### src/rtl/q_8_29_pkg.sv
// Shared types and widths for the q_8_29 control unit.
package q_8_29_pkg;

    localparam int STATE_W = 3;
    localparam int DEC_W   = 8;

    typedef enum logic [STATE_W-1:0] {
        S0 = 3'd0,
        S1 = 3'd1,
        S2 = 3'd2,
        S3 = 3'd3,
        S4 = 3'd4,
        S5 = 3'd5,
        S6 = 3'd6,
        S7 = 3'd7
    } state_t;

endpackage

### src/rtl/dec_3to8.sv
// Combinational binary-to-one-hot decoder; one output line per state code.
module dec_3to8
    import q_8_29_pkg::*;
(
    input  logic [STATE_W-1:0] i_bin,
    output logic [DEC_W-1:0]   o_dec
);

    always_comb begin
        o_dec        = '0;
        o_dec[i_bin] = 1'b1;
    end

endmodule

### src/rtl/q_8_29_ctrl.sv
// Eight-state Moore control FSM steered by x/y/F/E; exposes state code and one-hot decode.
module q_8_29_ctrl
    import q_8_29_pkg::*;
(
    input  logic               clk,
    input  logic               rst,
    input  logic               x,
    input  logic               y,
    input  logic               F,
    input  logic               E,
    output logic [STATE_W-1:0] state,
    output logic [DEC_W-1:0]   dec_out
);

    state_t r_state;

    // Each qualifier is only looked at in its own state; elsewhere it is don't-care.
    always_ff @(posedge clk) begin
        if (rst) begin
            r_state <= S0;
        end else begin
            unique case (r_state)
                S0: begin
                    if (x)      r_state <= S1;
                    else if (y) r_state <= S2;
                    else        r_state <= S0;
                end
                S1: r_state <= S2;
                S2: r_state <= F ? S3 : S4;
                S3: r_state <= S0;
                S4: r_state <= E ? S5 : S6;
                S5: r_state <= S0;
                S6: r_state <= S7;
                S7: r_state <= S0;
                default: r_state <= S0;
            endcase
        end
    end

    assign state = r_state;

    dec_3to8 u_dec (
        .i_bin (r_state),
        .o_dec (dec_out)
    );

endmodule

### config.mk
export PLATFORM = asap7
export DESIGN_NAME = q_8_29_ctrl
export DESIGN_NICKNAME = d
export VERILOG_FILES = /design/src/rtl/q_8_29_pkg.sv /design/src/rtl/dec_3to8.sv /design/src/rtl/q_8_29_ctrl.sv
export SDC_FILE = /design/constraint.sdc
export NUM_CORES = 1
export LEC_CHECK = 0
export BUFFER_PORTS_ARGS = -buffer_cell BUFx4_ASAP7_75t_R
export CAP_MARGIN = 25
export CORE_AREA = 1 1 5.1 5.3
export CORNER = BC
export CTS_CLUSTER_SIZE = 16
export DETAILED_ROUTE_END_ITERATION = 8
export DIE_AREA = 0 0 6.1 6.3
export SYNTH_ARGS = -nofsm -noshare
export SYNTH_HDL_FRONTEND = slang
export SYNTH_SLANG_ARGS = --single-unit
### constraint.sdc
# times in ps, capacitances in fF
create_clock -name clk -period 195 [get_ports clk]
set_input_delay 19.5 -clock clk [delete_from_list [all_inputs] [get_ports clk]]
set_output_delay 19.5 -clock clk [all_outputs]
set_load 3 [all_outputs]
# Word-level counts from Yosys, hierarchy flattened
# Index checks and enable logic that the tools add are counted.
totals:
  output_inout_bits: 11
  ff_bits: 3
  inputBits: 6
op_classes:
  n_lt_le_gt_ge: 2
  reduce_logical: 3
  n_mux: 7
  n_eq_ne: 7
op_table:
  columns: ["cell", "count"]
  rows:
  - ["3-bit one-hot mux with 6 select lines", 1]
  - ["3-bit == test, second input constant", 4]
  - ["3-bit by 2-bit == test with 1-bit output, second input constant", 2]
  - ["2-bit two-way mux", 3]
  - ["3-bit by 4-bit < comparator with 1-bit output, second input constant", 1]
  - ["1-bit demux with 3-bit select", 1]
  - ["3-bit by 1-bit == test with 1-bit output, second input constant", 1]
  - ["3-bit by 1-bit >= comparator with 1-bit output, second input constant", 1]
  - ["3-bit logical NOT", 1]
  - ["3-bit two-way mux", 1]
  - ["3-bit OR reduction", 1]
  - ["1-bit logical AND", 1]
  - ["1-bit two-way mux", 1]

# Logic depth before layout (Yosys ltp)
# Gate-level depths: netlist (run 1).
logic_depth:
  ltp_word: 4
  mapped_depth: 5

# Hierarchy
# From an unflattened synthesis (run 1), not the netlist that was laid out.
unflattened:
  hier_cells: 30
  area_unflattened_um2: 3.353
modules_own_cells:
  columns: ["module", "area_each_um2", "cells_per_inst", "seq_area_each_um2", "n_inst"]
  rows:
  - ["q_8_29_ctrl", 2.216, 18, 0.875, 1]
  - ["dec_3to8", 1.137, 12, 0.000, 1]

# Worst setup path before layout (run 1)
# OpenSTA, ideal clock, no wires.
synth_timing:
  path_kind: "register to register"
  start: "register r_state[2] (netlist: state[2])"
  end: "register r_state[1] (netlist: state[1])"
  setup_slack_ps: 68.2
  synth_period_minus_slack_ps: 126.8
  arrival_time_ps: 121.6
  setup_ps: 5.2
  stages_incl_launch_ff: 6
  required_ps: 189.8
  path_cell_list: "DFFHQNx1 -> BUFx12f -> INVx4 -> AO21x1 -> AO33x2 -> AND2x4"
synth_between:
  elab_chain_cells: 3
synth_lines:
  columns: ["item", "line_no", "text"]
  rows:
  - ["start: declaration", "q_8_29_ctrl.sv:15", "state_t r_state;"]
  - ["start signal: assignment", "q_8_29_ctrl.sv:29", "S2: r_state <= F ? S3 : S4;"]
  - ["start signal: assignment", "q_8_29_ctrl.sv:31", "S4: r_state <= E ? S5 : S6;"]
  - ["3-bit == test / 3-bit by 2-bit == test with 1-bit output (equally long branches)", "q_8_29_ctrl.sv:22", "unique case (r_state)"]
  - ["3-bit OR reduction (no source line)", null, null]
  - ["3-bit one-hot mux with 6 select lines (*)", "q_8_29_ctrl.sv:22", null]
# Every way passes the cells marked *; elsewhere a longest branch is shown, timed or not.
# A chain may end at the register's enable or synchronous reset.

# Final worst setup path (run 1)
layout_timing:
  start: "register r_state[1] (netlist: state[1])"
  end: "output port dec_out[3]"
layout_between:
  elab_chain_cells: 4
layout_lines:
  columns: ["item", "line_no", "text"]
  rows:
  - ["3-bit by 4-bit < comparator with 1-bit output (implied by the code) / 3-bit by 1-bit >= comparator with 1-bit output (equally long branches)", "dec_3to8.sv:11", "o_dec[i_bin] = 1'b1;"]
  - ["1-bit logical AND (implied by the code)", "dec_3to8.sv:11", null]
  - ["1-bit two-way mux (implied by the code)", "dec_3to8.sv:11", null]
  - ["1-bit demux with 3-bit select (*)", "dec_3to8.sv:11", null]
  - ["end: declaration", "q_8_29_ctrl.sv:12", "output logic [DEC_W-1:0] dec_out"]
# Marked as above.

==> flow_metrics.env, run 1 <==
export IMPL_outcome="finished, final reports clean"
export IMPL_syn_area_um2=3.69
export IMPL_ys_warn_count=1
export IMPL_critPathArrivalTime_ps=139
export IMPL_p_sw_uw=39.1
export IMPL_setup_tns_ps=0
export IMPL_yosys_register_bits=3
export IMPL_critPathLaunchType="register"
export IMPL_crit_type="reg -> out"
export IMPL_ys_types=16
export IMPL_placedInstanceArea_um2=5.64
export IMPL_yosys_area_top_type="DFFHQNx1"
export IMPL_cts_resized=0
export IMPL_drtIter0Drc=6
export IMPL_seq_area_frac_synth=0.237
export IMPL_syn2layout_area_growth_pct=60.9
export IMPL_start_util=0.225
export IMPL_p_int_uw=82.1
export IMPL_fmax_ghz=6.29
export IMPL_layout_drive_gt1_share=0.617
export IMPL_multi_input_area_um2=1.85
export IMPL_dp_hpwl_um=63.8
export IMPL_drtPass1Iterations=2
export IMPL_coreArea_um2=16.4
export IMPL_clk_pin_slew_worst_paths_ps=7
export IMPL_synth_top_area_frac=0.237
export IMPL_crit_path_end_kind="primary output"
export IMPL_min_period_ps=159
export IMPL_globalRouteTotalUtil=0.0300
export IMPL_fin_nets=54
export IMPL_netSwitchingFraction=0.323
export IMPL_postCtsSetupBuffers=0
export IMPL_cts_tree="built"
export IMPL_hold_path_class="in -> reg"
export IMPL_maxSlewViolCount=0
export IMPL_grt_pass1_vias=328
export IMPL_finish_utilization=0.362
export IMPL_power_density_nw_per_um2=20400
export IMPL_postSynthAreaPerCell_um2=0.123
export IMPL_drcViolationCount=0
export IMPL_synth_nets=36
export IMPL_cts_num_sinks=3
export IMPL_final_cell_mix="BUFx4 (16), AND3x1 (7), BUFx2 (4)"
export IMPL_viasPerCell=4.05
export IMPL_largest_reg_flops=3
export IMPL_pwr_share_comb=0.384
export IMPL_portBuffers=16
export IMPL_overflow=0
export IMPL_cts_htree_levels=1
export IMPL_routed_wl_um=78
export IMPL_cts_buffers=3
export IMPL_grt_first_pass_wirelength_um=132
export IMPL_die_x_um=6.10
export IMPL_p_total_uw=121
export IMPL_regArea_um2=0.875
export IMPL_tightestPinTransition_ps=62.0
export IMPL_dp_slack_ps=55.5
export IMPL_p_clk_frac=0.323
export IMPL_die_area_um2=38.4
export IMPL_diodes=0
export IMPL_required_ps=176
export IMPL_fin_crit_sh=0.815
export IMPL_placementRows=15
export IMPL_relSlewSlack=0.806
export IMPL_fillers=98
export IMPL_power_leakage_uw=0.00367
export IMPL_place_congestion=0.457
export IMPL_cts_buffer_depth=2
export IMPL_via_count=312
export IMPL_ant_nets=0
export IMPL_cp_max_fo=9
export IMPL_setup_viol=0
export IMPL_clock_root_buffer="BUFx2"
export IMPL_setup_ws_ps=36.1
export IMPL_maxCapViolations=0
export IMPL_hold_buffers=0
export IMPL_design_area_um2=5.93
export IMPL_vdd_ir_drop_max_mv=3.97
export IMPL_grt_max_degree=10
export IMPL_p_seq_frac=0.293
export IMPL_synthCells=30
export IMPL_worstSkewPairLatency_ps=25
export IMPL_wire_per_inst_um=1.01
export IMPL_hold_violations=0
export IMPL_dieHeight_um=6.30
export IMPL_synthTopCellsByArea="DFFHQNx1 (24%), AND3x1 (17%), BUFx6f (7.9%), BUFx12f (7.1%), OA211x2 (6.3%)"
export IMPL_pin_count=17
export IMPL_rsz0062_at_grt="false"
export IMPL_final_common_cell="BUFx4"
export IMPL_finClkSkew_ps=0.869
-- through the flow --
stage	instances	hold WS, ps
after floorplan	30	15.3
after global placement	73	33.4
after detailed placement	73	33.2
after CTS	77	6.20
after global routing	77	6.40
final	77	6.45
-- layer usage --
| layer | wire, µm | GRT usage |
|---|---|---|
| M7 | 0 | 0 |
| M6 | 0 | 0 |
| M5 | 9 | 0.0413 |
| M4 | 13 | 0.0195 |
| M3 | 29 | 0.0431 |
| M2 | 26 | 0.0490 |
-- final timing paths --
path                                           from                  end  slack, ps  depth (start not counted)
worst max-delay path            state[1]$_SDFF_PP0_           dec_out[3]         36                          3
worst min-delay path                            rst  state[2]$_SDFF_PP0_          6                          2
worst max register to register  state[1]$_SDFF_PP0_  state[1]$_SDFF_PP0_         56                          4
worst min register to register  state[2]$_SDFF_PP0_  state[2]$_SDFF_PP0_         61                          1
-- worst max-delay path, stage by stage, from the launching register on --
cell,delay [ps]
DFFHQNx1,58
INVx4,16
AND3x1,19
BUFx4,19
-- logic make-up after synthesis --
| group | count (synthesis) | share of synthesized area |
|---|---|---|
| AND/OR/NAND/NOR | 11 | 0.277 |
| buffers and inverters | 9 | 0.261 |
| AO/OA/AOI/OAI | 7 | 0.225 |
| flip-flops | 3 | 0.237 |
-- layout make-up --
| cell class | instances | area share |
|---|---|---|
| Inverter | 6 | 0.0688 |
| Timing Repair Buffer | 16 | 0.275 |
| Sequential cell | 3 | 0.147 |
| Tap cell | 30 | 0.147 |
| Multi-Input combinational cell | 18 | 0.312 |
| Clock buffer | 4 | 0.0491 |
-- synthesized netlist by cell type (all sizes together) --
cell / count
AOI211: 1
OA21: 1
AO33: 1
INV: 6
AND3: 7
AO21: 2
OA211: 2
BUF: 3
OR2: 1
DFFHQN: 3
AND2: 1
OR3: 1
NAND2: 1
-- power groups by stage --
stage          clock (µW)  combinational (µW)  sequential, µW
6_report             39.1                46.6            35.5
5_1_grt              41.3                48.5            36.0
4_1_cts              39.4                47.1            35.5
3_5_place_dp            0                47.1            36.0
3_3_place_gp            0                47.0            35.9
2_1_floorplan           0                41.8            29.5
(Power assumes the default switching activity.)
==> run 2: changes to the inputs <==
Clock period 195 ps to 150 ps, I/O delays scaled along.
==> run 2 against run 1 <==
Against the previous run: clock power grew 31%; critical endpoint is now dec_out[7]; power is 40% higher; largest cell class is now buffers; hold slack lost 3.0 ps; critical path depth stayed put; non-clock buffer count increased by 7; clock-buffer cell count is the same; register-to-register slack lost 46 ps; clock skew increased by 0.15 ps; via count up 14%; setup slack worse by 32 ps; utilization up 4.0 points.
==> flow_metrics.env, run 2 (synthesized netlist as in run 1, its figures left out) <==
export IMPL_outcome="finished, final reports clean"
export IMPL_die_area_um2=38.4
export IMPL_crit_path_end_kind="primary output"
export IMPL_fmax_ghz=6.86
export IMPL_finClkSkew_ps=1.02
export IMPL_placementRows=15
export IMPL_coreArea_um2=16.4
export IMPL_overflow=0
export IMPL_fillers=100
export IMPL_placed_cells=74
export IMPL_clock_root_buffer="BUFx2"
export IMPL_power_leakage_uw=0.00451
export IMPL_drtPass1Iterations=2
export IMPL_via_count=357
export IMPL_hold_violations=0
export IMPL_critPathArrivalTime_ps=131
export IMPL_p_total_uw=170
export IMPL_grt_max_degree=10
export IMPL_wire_per_inst_um=1.01
export IMPL_cp_cell_sequence="OR3x1, INVx1, BUFx4"
export IMPL_maxSlewViolCount=0
export IMPL_diodes=0
export IMPL_wl_m3_um=38
export IMPL_setup_viol=0
export IMPL_cts_num_sinks=3
export IMPL_globalRouteTotalUtil=0.0302
export IMPL_final_common_cell="BUFx4"
export IMPL_ant_nets=0
export IMPL_drcViolationCount=0
export IMPL_rsz0062_at_grt="false"
export IMPL_crit_type="reg -> out"
export IMPL_dieHeight_um=6.30
export IMPL_largest_reg_flops=3
export IMPL_routed_wl_um=85
export IMPL_final_cell_mix="BUFx4 (15), AND3x1 (7), BUFx3 (7)"
export IMPL_vdd_ir_drop_max_mv=3.71
export IMPL_relSlewSlack=0.885
export IMPL_wl_m2_um=25
export IMPL_tightestPinTransition_ps=36.8
export IMPL_grt_first_pass_wirelength_um=134
export IMPL_pin_count=17
export IMPL_cts_htree_levels=1
export IMPL_multi_input_area_um2=1.85
export IMPL_topRoutingLayerUsed="M5"
export IMPL_place_congestion=0.457
export IMPL_power_density_nw_per_um2=25800
export IMPL_maxCapViolations=0
export IMPL_portBuffers=16
export IMPL_dr_wl_m4_um=12
export IMPL_layout_drive_gt1_share=0.704
export IMPL_cts_buffers=3
export IMPL_drtIter0Drc=14
export IMPL_min_period_ps=146
export IMPL_start_util=0.225
export IMPL_regArea_um2=0.904
export IMPL_required_ps=135
export IMPL_final_cells=84
export IMPL_cts_buffer_depth=2
export IMPL_fin_nets=61
export IMPL_fin_crit_sh=0.972
export IMPL_worstSkewPairLatency_ps=25
export IMPL_cts_tree="built"
export IMPL_max_stage_delay_ps=54
export IMPL_cp_max_fo=8
export IMPL_viasPerCell=4.25
export IMPL_setup_tns_ps=0
export IMPL_grt_pass1_vias=348
export IMPL_syn2layout_area_growth_pct=78.6
export IMPL_placedInstanceArea_um2=5.73
export IMPL_design_area_um2=6.59
export IMPL_hold_path_class="in -> reg"
export IMPL_die_x_um=6.10
export IMPL_crit_slowest_cell="DFFHQNx2"
export IMPL_critPathLaunchType="register"
export IMPL_clk_pin_slew_worst_paths_ps=7
==> run 2: cell type report <==
cell class | instances | area share
timing repair buffer | 23 | 0.343
tap | 30 | 0.133
sequential | 3 | 0.137
multi-input combinational | 18 | 0.281
inverter | 6 | 0.0619
clock buffer | 4 | 0.0442
==> run 2: per-stage QoR <==
stage          worst slack (ps)  hold WS, ps   util
5_1_grt                  0.0277         3.18  0.402
3_5_place_dp               10.6         28.7  0.349
3_3_place_gp               12.5         28.9  0.349
4_1_cts                   0.233         3.08  0.374
6_report                   4.26         3.49  0.402
2_1_floorplan              23.2         10.8      -
==> run 2: power breakdown <==
part | switching, µW | internal, µW | leakage [µW]
logic | 31.0 | 45.1 | 0.00377
clock network | 16.5 | 34.8 | 0.000174
registers | 6.38 | 36.5 | 0.000572
total | 53.9 | 116 | 0.00451
==> run 2: worst max-delay path, delay by kind of cell (launching register included) <==
| family | cells | cell delay [ps] |
|---|---|---|
| DFF | 1 | 54 |
| buffers and inverters | 2 | 25 |
| and+or+nand+nor | 1 | 26 |
==> run 2: path summary, 6_finish.rpt <==
kind,slack (ps),startpoint,depth (start not counted),end
worst min-delay path,3,rst,2,state[2]$_SDFF_PP0_
worst min register to register,55,state[0]$_SDFF_PP0_,3,state[2]$_SDFF_PP0_
worst max-delay path,4,state[2]$_SDFF_PP0_,3,dec_out[7]
worst max register to register,10,state[2]$_SDFF_PP0_,5,state[1]$_SDFF_PP0_
==> run 2: metal layers <==
| metal | global-route usage | vias up |
|---|---|---|
| M7 | 0 | - |
| M6 | 0 | 0 |
| M5 | 0.0370 | 0 |
| M4 | 0.0195 | 9 |
| M3 | 0.0521 | 24 |
| M2 | 0.0430 | 175 |
| M1 | - | 149 |
==> run 2: repair_timing <==
item	in CTS	in global routing
endpoints found under the setup margin	6	6
setup buffers	1	5
pin swaps	0	1
gates resized for setup	2	1
hold buffers	0	0
==> run 3: changes to the inputs <==
Settings changed: GPL_TIMING_DRIVEN set to 0.
==> run 3 against run 2 <==
Against the previous run: clock power about the same; wire length down 5.9%; cell count fell by 4.8%; sequential power down 13%; die area stayed put; register-to-register slack improved by 12 ps; utilization is 0.80 points lower; non-clock buffer count is 4 lower; sequential share of layout area decreased by 0.17 points; first-iteration DRC count is 29% lower; global-route usage fell by 0.12 points; critical path type unchanged; critical endpoint is now dec_out[6].
==> flow_metrics.env, run 3 (synthesized netlist as in run 1, its figures left out) <==
export IMPL_regArea_um2=0.875
export IMPL_hold_violations=0
export IMPL_cts_buffer_depth=2
export IMPL_vdd_ir_drop_max_mv=4.34
export IMPL_power_density_nw_per_um2=26000
export IMPL_portBuffers=16
export IMPL_viasPerCell=4.19
export IMPL_globalRouteTotalUtil=0.0290
export IMPL_layout_drive_gt1_share=0.640
export IMPL_whs_path_depth=2
export IMPL_diodes=0
export IMPL_die_area_um2=38.4
export IMPL_fmax_ghz=6.96
export IMPL_worstReg2RegStart="state[2]$_SDFF_PP0_"
export IMPL_fin_nets=57
export IMPL_final_cell_mix="BUFx4 (16), AND3x1 (7), BUFx2 (4)"
export IMPL_cp_max_fo=9
export IMPL_cp_startpoint="state[2]$_SDFF_PP0_"
export IMPL_finish_utilization=0.394
export IMPL_grt_first_pass_wirelength_um=135
export IMPL_largest_reg_flops=3
export IMPL_place_congestion=0.457
export IMPL_drtIter0Drc=10
export IMPL_max_stage_delay_ps=36
export IMPL_final_common_cell="BUFx4"
export IMPL_crit_slowest_cell="DFFHQNx1"
export IMPL_hold_buffers=0
export IMPL_coreArea_um2=16.4
export IMPL_min_period_ps=144
export IMPL_via_count=335
export IMPL_relSlewSlack=0.947
export IMPL_setup_tns_ps=0
export IMPL_r2r_cells=5
export IMPL_critical_path_buf_inv_count=3
export IMPL_overflow=0
export IMPL_tightestPinTransition_ps=16.9
export IMPL_start_util=0.225
export IMPL_fillers=100
export IMPL_worstHoldStart="rst"
export IMPL_critPathLaunchType="register"
export IMPL_cts_htree_levels=1
export IMPL_cts_num_sinks=3
export IMPL_outcome="finished, final reports clean"
export IMPL_worstSkewPairLatency_ps=25
export IMPL_critPathArrivalTime_ps=129
export IMPL_pin_count=17
export IMPL_grt_max_degree=10
export IMPL_dieHeight_um=6.30
export IMPL_rsz0062_at_grt="false"
export IMPL_placedInstanceArea_um2=6.20
export IMPL_path_delay_family="buffers and inverters"
export IMPL_pwr_share_comb=0.472
export IMPL_ant_nets=0
export IMPL_p_sw_uw=52.7
export IMPL_maxCapViolations=0
export IMPL_wire_per_inst_um=1.00
export IMPL_design_area_um2=6.46
export IMPL_routed_wl_um=80
export IMPL_holdWs_ps=1.80
export IMPL_placementRows=15
export IMPL_fin_crit_sh=0.958
export IMPL_netSwitchingFraction=0.315
export IMPL_clock_root_buffer="BUFx2"
export IMPL_cp_cell_sequence="BUFx12, INVx4, AND3x1, BUFx4"
export IMPL_setup_viol=0
export IMPL_finClkSkew_ps=0.749
export IMPL_die_x_um=6.10
export IMPL_p_total_uw=168
export IMPL_required_ps=135
export IMPL_power_leakage_uw=0.00462
export IMPL_cts_tree="built"
export IMPL_drcViolationCount=0
export IMPL_clk_pin_slew_worst_paths_ps=7
export IMPL_grt_pass1_vias=317
export IMPL_drtPass1Iterations=2
export IMPL_path_depth=4
export IMPL_dp_hpwl_um=65.1
export IMPL_p_clk_frac=0.305
export IMPL_crit_path_end_kind="primary output"
export IMPL_multi_input_area_um2=1.85
export IMPL_hold_path_class="in -> reg"
export IMPL_p_seq_frac=0.223
export IMPL_crit_type="reg -> out"
export IMPL_syn2layout_area_growth_pct=75.1
export IMPL_maxSlewViolCount=0
export IMPL_p_int_uw=115
export IMPL_cts_buffers=3
[run 3: power groups by stage]
stage | sequential (µW) | clock (µW) | combinational, µW
global placement | 38.3 | 0 | 79.8
global route | 37.5 | 54.3 | 82.3
floorplan | 38.3 | 0 | 54.3
detailed placement | 38.4 | 0 | 79.9
CTS | 37.8 | 51.6 | 80.0
finish | 37.4 | 51.1 | 79.1
[run 3: worst paths after layout]
path / slack [ps] / end
worst max-delay path: 6 / dec_out[6]
worst max register to register: 22 / state[1]$_SDFF_PP0_
worst min register to register: 54 / state[2]$_SDFF_PP0_
worst min-delay path: 2 / state[2]$_SDFF_PP0_
[run 3: final cells by class]
| cell class | instances | share of cell area |
|---|---|---|
| inverters | 6 | 0.0632 |
| plain buffers | 3 | 0.0813 |
| flip-flops and latches | 3 | 0.135 |
| repair buffers | 16 | 0.253 |
| well taps | 30 | 0.135 |
| clock buffers | 4 | 0.0451 |
| multi-input cells | 18 | 0.287 |
[run 3: routing by layer]
metal / routed length [µm] / part of all wire / global-route usage / vias up
M2: 29 / 0.36 / 0.0532 / 163
M6: 0 / 0 / 0 / 0
M3: 34 / 0.43 / 0.0488 / 23
M4: 11 / 0.14 / 0.0195 / 8
M7: 0 / 0 / 0 / -
M1: - / - / - / 141
M5: 5 / 0.063 / 0.0239 / 0
[run 3: timing repair]
item / in CTS / in global routing
hold endpoints to repair: 0 / 0
setup endpoints to repair: 0 / 3
setup buffers: 0 / 0
resized for setup: 0 / 1
[run 3: worst register-to-register path, stage delays in order (launching register included)]
cell and delay, ps:
DFFHQNx1 37, BUFx12 21, INVx4 8, AO21x1 16, AO33x2 28, AND2x4 14
[run 3: stage by stage]
| stage | instances | setup slack (ps) |
|---|---|---|
| floorplan | 30 | 23.2 |
| global placement | 76 | 22.2 |
| detailed placement | 76 | 21.8 |
| CTS | 80 | 5.47 |
| global route | 80 | 1.95 |
| finish | 80 | 6.36 |
